--- config.mk ---
export PLATFORM = asap7
export DESIGN_NAME = skid_pipe_reg
export DESIGN_NICKNAME = d
export VERILOG_FILES = /design/src/rtl/skid_pipe_reg.sv
export SDC_FILE = /design/constraint.sdc
export NUM_CORES = 1
export LEC_CHECK = 0
export ABC_AREA = 1
export BUFFER_PORTS_ARGS = -buffer_cell BUFx2_ASAP7_75t_R
export CAP_MARGIN = 20
export CORE_UTILIZATION = 40
export CORNER = TC
export CTS_BUF_LIST = BUFx2_ASAP7_75t_R
export CTS_CLUSTER_SIZE = 40
export DETAILED_ROUTE_END_ITERATION = 16
export GPL_TIMING_DRIVEN = 0
export SKIP_CTS_REPAIR_TIMING = 1
export SYNTH_ARGS = -nofsm -noshare
export SYNTH_HDL_FRONTEND = slang
export SYNTH_SLANG_ARGS = --single-unit
--- constraint.sdc ---
# times in ps, capacitances in fF
create_clock -name clk -period 300 [get_ports clk]
set_input_delay 0 -clock clk [delete_from_list [all_inputs] [get_ports clk]]
set_output_delay 0 -clock clk [all_outputs]
set_load 5 [all_outputs]
--- src/rtl/skid_pipe_reg.sv ---
// skid_pipe_reg: parametrised pipeline-stage register with a valid/ready
// handshake and a 2-entry skid buffer. in_ready and out_valid come straight
// from flops, so a downstream stall never forms a combinational path back
// upstream. flush drops every held payload and leaves a bubble.
// Optional build macro SKID_PIPE_REG_STATS_EN adds a saturating stall
// counter (stall_cnt) and its synchronous clear input (stall_clr).
module skid_pipe_reg #(
  parameter int               WIDTH   = 69,
  parameter logic [WIDTH-1:0] RST_VAL = {WIDTH{1'b0}}
) (
  input  logic             clk,
  input  logic             rst,
  input  logic             in_valid,
  output logic             in_ready,
  input  logic [WIDTH-1:0] in_data,
  input  logic             flush,
  output logic             out_valid,
  input  logic             out_ready,
  output logic [WIDTH-1:0] out_data
`ifdef SKID_PIPE_REG_STATS_EN
  ,
  input  logic             stall_clr,
  output logic [15:0]      stall_cnt
`endif
);

  // State encoding is {skid_v, main_v}; 2'b10 cannot be reached.
  typedef enum logic [1:0] {
    ST_EMPTY = 2'b00,
    ST_FULL1 = 2'b01,
    ST_BAD   = 2'b10,
    ST_FULL2 = 2'b11
  } state_t;

  state_t           state_r;
  state_t           state_s;
  logic             in_ready_r;
  logic             in_ready_s;
  logic [WIDTH-1:0] main_data_r;
  logic [WIDTH-1:0] main_data_s;
  logic [WIDTH-1:0] skid_data_r;
  logic [WIDTH-1:0] skid_data_s;
  logic             main_v_s;
  logic             in_fire_s;
  logic             out_fire_s;

  assign main_v_s   = state_r[0];
  assign in_fire_s  = in_valid & in_ready_r;
  assign out_fire_s = main_v_s & out_ready;

  assign in_ready  = in_ready_r;
  assign out_valid = state_r[0];
  assign out_data  = main_data_r;

  // Next-state and data-path selection; flush overrides the handshake moves.
  always_comb begin
    state_s     = state_r;
    main_data_s = main_data_r;
    skid_data_s = skid_data_r;
    case (state_r)
      ST_EMPTY: begin
        if (in_fire_s) begin
          main_data_s = in_data;
          state_s     = ST_FULL1;
        end else begin
          state_s     = ST_EMPTY;
        end
      end
      ST_FULL1: begin
        if (in_fire_s && out_fire_s) begin
          main_data_s = in_data;
          state_s     = ST_FULL1;
        end else if (in_fire_s) begin
          // Downstream stalled: the new payload parks in the skid entry.
          skid_data_s = in_data;
          state_s     = ST_FULL2;
        end else if (out_fire_s) begin
          state_s     = ST_EMPTY;
        end else begin
          state_s     = ST_FULL1;
        end
      end
      ST_FULL2: begin
        // in_ready is low here, so only the drain side can move.
        if (out_fire_s) begin
          main_data_s = skid_data_r;
          state_s     = ST_FULL1;
        end else begin
          state_s     = ST_FULL2;
        end
      end
      default: begin
        state_s = ST_EMPTY;
      end
    endcase
    if (flush) begin
      // Valids clear, data registers keep their contents.
      state_s     = ST_EMPTY;
      main_data_s = main_data_r;
      skid_data_s = skid_data_r;
    end else begin
      state_s     = state_s;
    end
    // Ready for the next cycle is simply "skid entry will be free".
    in_ready_s = ~state_s[1];
  end

  // State, ready and data registers with synchronous reset.
  always_ff @(posedge clk) begin
    if (rst) begin
      state_r     <= ST_EMPTY;
      in_ready_r  <= 1'b1;
      main_data_r <= RST_VAL;
      skid_data_r <= RST_VAL;
    end else begin
      state_r     <= state_s;
      in_ready_r  <= in_ready_s;
      main_data_r <= main_data_s;
      skid_data_r <= skid_data_s;
    end
  end

`ifdef SKID_PIPE_REG_STATS_EN
  logic [15:0] stall_cnt_r;

  assign stall_cnt = stall_cnt_r;

  // Saturating count of cycles where a valid payload waits on downstream.
  always_ff @(posedge clk) begin
    if (rst) begin
      stall_cnt_r <= 16'd0;
    end else if (stall_clr) begin
      stall_cnt_r <= 16'd0;
    end else if (out_valid && !out_ready && (stall_cnt_r != 16'hFFFF)) begin
      stall_cnt_r <= stall_cnt_r + 16'd1;
    end else begin
      stall_cnt_r <= stall_cnt_r;
    end
  end
`endif

endmodule

==> impl_metrics.yaml, run 1 <==
outcome:
  outcome: "finished, violations left"
  violations: "negative hold slack"
critical_path:
  crit_fanout: 10
  critPathArrivalTime_ps: 377
  reg2reg_slack_ps: 8
  end_kind: "register"
  worst_setup_path_start_kind: "register"
  path_class: "register to register"
  crit_required_ps: 385
synthesis:
  netlist_instances: 941
  synth.area.top_cells: "DFFHQNx1 34%, OAI21x1 27%, AOI21x1 14%, NAND3x1 9.1%, INVx1 5.2%"
  synth-main-ff-cell: "DFFHQNx1"
  synth_top_cell_area_share_pct: 34.0
  async_flop_share_pct: 0
  yosys_warnings: 1
  netlist_top_cells_count: "278 x OAI21x1, 145 x INVx1, 141 x AOI21x1, 141 x DFFHQNx1, 78 x BUFx2"
  synth_seq_area_share_pct: 34.0
  yosysTopAreaCell: "DFFHQNx1"
  syn_nets: 1015
  synth_cell_types: 13
  synth.most_common_cell: "OAI21x1"
  avgSynthCellArea_um2: 0.129
  ys_ff_latch: 141
  mappedNetlistArea_um2: 121
grt:
  grt.m4_usage_pct: 2.90
  gr-total-overflow: 0
  grtUsagem2_pct: 20.7
  grt_pass1_wl_mm: 4.19
  use_m3_pct: 16.3
  grt_pass1_vias: 8192
  busiest_layer: "M2"
  grt_max_degree: 17
  gr-usage-all-layers_pct: 8.67
floorplanning:
  io_pins: 145
  fp-row-count: 64
  die_y_um: 19.4
  start_util_pct: 40.4
  fp.dieW_um: 19.4
  core_um2: 300
  die-area_um2: 376
timing:
  setup_viol: 0
  fin_ws_ps: 8.48
  finalSetupTns_ps: 0
  fin_crit_ps: 292
  fmax_mhz: 3430
  maxSlewViolCount: 0
  holdWs_ps: -53.9
  rsz0062_at_grt: "no"
  finalCritPeriodShare_pct: 97.2
  fin_skew_ps: 9.47
  tightest_slew_ps: 91.4
  final_hold_viol_count: 103
  relSlewSlack_pct: 71.4
power:
  max-vdd-ir-drop_uv: 2130
  total_power_mw: 1.15
  powerDensity_mw_per_mm2: 7390
  p_leak_nw: 134
cts:
  cts_tree: "done"
  htree_levels: 4
  clk_latency_ps: 89
  clk_pin_slew_ps: 40
  cts_made_buffers: 17
  cts_buffer_depth: 2
  cts-root-buf: "BUFx2"
  clock-sinks: 141
layout:
  fillCellCount: 1714
  insertedDiodeCount: 0
  drive_gt1_share_pct: 38.3
  area_growth_pct: 29.0
  nets: 1428
  post-route-util_pct: 52.2
drt:
  drc_errors: 0
  dr_total_vias: 9411
  ant_nets: 0
  first_pass_iters: 6
  avgRoutedWirePerCell_um: 1.84
  drt_wl_total_mm: 2.76
  drt_iter0_drc: 121
  via_per_inst: 6.29
placed_design:
  io_buffer_count: 143
  dp_hpwl_mm: 1.93
  place_congestion: 0.520
  pre_cts_ws_ps: -30.3
job:
  maxCapViolCount: 0
worst_hold_path:
  min_path_type: "input pin to register"
## state kept, by name, summed over array words and instances (netlist names)
| register | count |
|---|---|
| out_data | 69 |
| in_ready | 1 |
| state_r | 2 |
| skid_data_r | 69 |
## cell usage in the layout, fill, tap and decap left out, types with 9 or more instances in the layout
| cell type | instances |
|---|---|
| DFFHQNx1 | 141 |
| BUFx3 | 13 |
| AOI21x1 | 141 |
| BUFx2 | 484 |
| NAND2x1 | 69 |
| INVx1 | 143 |
| INVx2 | 9 |
| NAND3x1 | 69 |
| OAI21x1 | 278 |
## path summary, 6_finish.rpt
kind | depth (start not counted) | start | to
max | 8 | state_r[1] | skid_data_r[44]
min | 3 | out_ready | state_r[0]
max reg2reg | 8 | state_r[1] | skid_data_r[44]
min reg2reg | 3 | out_data[8] | out_data[8]
## critical path: stages (launching register included)
cell and delay, ps:
DFFHQNx1 55, BUFx3 33, NAND3x2 37, INVx2 29
BUFx2 50, NAND3x1 26, BUFx2 23, AOI21x1 10
BUFx2 23
## metal layers
metal / vias to the layer above / routed length, um
M7: - / 0
M3: 331 / 1330
M6: 0 / 0
M1: 3912 / -
M4: 96 / 163
M5: 0 / 84
M2: 5072 / 1180
## per-stage QoR
step                      std cells  instance area (um2)
after floorplan                 941                  121
after global placement         1212                  135
after detailed placement       1212                  135
after CTS                      1244                  138
after global routing           1495                  156
final                          1495                  156
## layout make-up
cell class | count | area (um2) | area share [%]
Buffer | 88 | 6.72 | 4.30
Sequential cell | 141 | 41.1 | 26.3
Clock buffer | 17 | 1.24 | 0.793
Multi-Input combinational cell | 564 | 66.8 | 42.8
Inverter | 147 | 6.50 | 4.16
Timing Repair Buffer | 395 | 28.8 | 18.4
Clock inverter | 15 | 1.25 | 0.803
Tap cell | 128 | 3.73 | 2.39
## power by group
group | leakage, nW | switching (mW) | internal [mW] | total [mW]
Combinational | 100 | 0.170 | 0.0971 | 0.267
Sequential | 31.1 | 0.00503 | 0.571 | 0.576
Clock | 2.59 | 0.231 | 0.0800 | 0.311
## kinds of logic after synthesis
| logic type | after synthesis | synth area share [%] |
|---|---|---|
| flops | 141 | 34.0 |
| compound gates | 419 | 40.4 |
| buf+inv | 236 | 10.8 |
| simple gates | 145 | 14.8 |
Power figures use the tool's default switching activity.
==> inputs of run 2 (changes only) <==
CTS_BUF_LIST = default   (was BUFx2_ASAP7_75t_R)
==> run 2 against run 1 <==
  * The run still ends with negative hold slack unresolved
  * Non-clock buffer count decreased by 4
  * Power increased by 27%
  * Core utilization increased by 0.99 points
  * Combinational power about the same
  * Clock skew decreased by 3.7 ps
  * Setup slack improved by 5.1 ps
  * Sequential share of layout area decreased by 0.49 points
  * Sequential power increased by 1%
  * Register-to-register slack improved by 5 ps
  * Worst hold slack improved by 9.5 ps
  * Count of clock-buffer cells in the layout increased by 8
  * Global-route usage about the same
  * Critical path type unchanged
  * Critical endpoint is now skid_data_r[60]
==> impl_metrics.yaml, run 2 (same netlist as run 1, synthesis figures left out) <==
drt:
  via_per_inst: 6.37
  dr_total_vias: 9493
  first_pass_iters: 4
  drt_iter0_drc: 125
  ant_nets: 0
  drc_errors: 0
  drt_wl_total_mm: 2.77
  avgRoutedWirePerCell_um: 1.85
grt:
  gr-total-overflow: 0
  grt_pass1_vias: 8246
  grt_max_degree: 17
  gr-usage-all-layers_pct: 8.71
  grt_pass1_wl_mm: 4.22
layout:
  layout_commonest_cell: "BUFx2"
  insertedDiodeCount: 0
  drive_gt1_share_pct: 38.1
  layout_common_cells: "465 x BUFx2, 278 x OAI21x1, 143 x INVx1, 141 x AOI21x1, 141 x DFFHQNx1"
  area_growth_pct: 31.5
  fin_area_um2: 159
  final_cells: 1491
  nets: 1424
cts:
  clock-sinks: 141
  cts-root-buf: "BUFx4"
  cts_tree: "done"
  cts_buffer_depth: 2
  cts_made_buffers: 17
  clk_pin_slew_ps: 16
  clk_latency_ps: 86
  htree_levels: 4
timing:
  relSlewSlack_pct: 71.1
  holdWs_ps: -44.4
  tightest_slew_ps: 92.6
  fmax_mhz: 3490
  setup_viol: 0
  fin_ws_ps: 13.6
  fin_crit_ps: 286
  rsz0062_at_grt: "no"
  maxSlewViolCount: 0
  final_hold_viol_count: 60
  fin_skew_ps: 5.74
  finalCritPeriodShare_pct: 95.5
power:
  total_power_mw: 1.46
  powerDensity_mw_per_mm2: 9190
  p_leak_nw: 139
  max-vdd-ir-drop_uv: 3450
floorplanning:
  fp-row-count: 64
  io_pins: 145
  die_y_um: 19.4
  die-area_um2: 376
  start_util_pct: 40.4
  fp.dieW_um: 19.4
  core_um2: 300
critical_path:
  worst_setup_path_start_kind: "register"
  r2r_end: "skid_data_r[60]"
  r2r_start: "state_r[0]"
  reg2reg_slack_ps: 14
  critPathArrivalTime_ps: 354
  crit_required_ps: 368
  path_class: "register to register"
  r2r_cells: 7
  crit_start: "state_r[0]"
  end_kind: "register"
  crit_fanout: 19
placed_design:
  dp_cells: 1212
  placed_area_um2: 135
  io_buffer_count: 143
  pre_cts_ws_ps: -30.3
  dp_hpwl_mm: 1.93
  place_congestion: 0.520
outcome:
  outcome: "finished, violations left"
  violations: "negative hold slack"
worst_hold_path:
  hold_path_end: "state_r[0]"
  min_path_type: "input pin to register"
  hold_depth: 3
  worstHoldStart: "out_ready"
job:
  maxCapViolCount: 0
-- run 2: cell count changes in the layout (fill, tap and decap cells not counted) --
cell	change
BUFx2	-19
BUFx4f	+2
INVx3	-1
BUFx4	+1
INVx4	-2
INVx2	-5
BUFx10	+18
BUFx24	+2
-- run 2: report_power, final --
group | internal (mW) | switching [mW]
clock network | 0.366 | 0.246
registers | 0.578 | 0.00499
logic | 0.0976 | 0.170
total | 1.04 | 0.422
-- run 2: layout make-up --
| class | count | area, um2 |
|---|---|---|
| flip-flops and latches | 141 | 41.1 |
| multi-input cells | 564 | 66.8 |
| well taps | 128 | 3.73 |
| plain buffers | 86 | 6.49 |
| inverters | 147 | 6.49 |
| clock inverters | 7 | 0.729 |
| repair buffers | 393 | 28.7 |
| fillers | 1680 | 140 |
| clock buffers | 25 | 5.12 |
-- run 2: worst max-delay path by stage --
stage,endpoint,cells past startpoint,slack [ps]
after global routing,out_data[15],8,1
after floorplan,skid_data_r[58],7,31
after global placement,out_data[26],8,-30
after detailed placement,out_data[25],8,-30
final,skid_data_r[60],7,14
after CTS,out_data[24],8,-32
-- run 2: worst max-delay path: stages (launching register included) --
cell      delay (ps)
DFFHQNx1          49
BUFx2             38
OR2x2             38
NOR2x2            26
INVx2             28
BUFx3             52
OAI21x1           19
AOI21x1           14
-- run 2: stage by stage --
step           utilization [%]  TNS (ps)  hold WS, ps
2_1_floorplan                -         0         14.3
3_3_place_gp              45.1      -424         35.6
3_5_place_dp              45.1      -435         35.7
4_1_cts                   47.1      -510        -56.2
5_1_grt                   53.1         0        -49.7
6_report                  53.1         0        -44.4
-- run 2: metal layers --
metal | wire, um | GRT usage, %
M2 | 1180 | 20.8
M3 | 1330 | 16.5
M4 | 161 | 2.93
M5 | 86 | 2.30
M6 | 0 | 0
M7 | 0 | 0
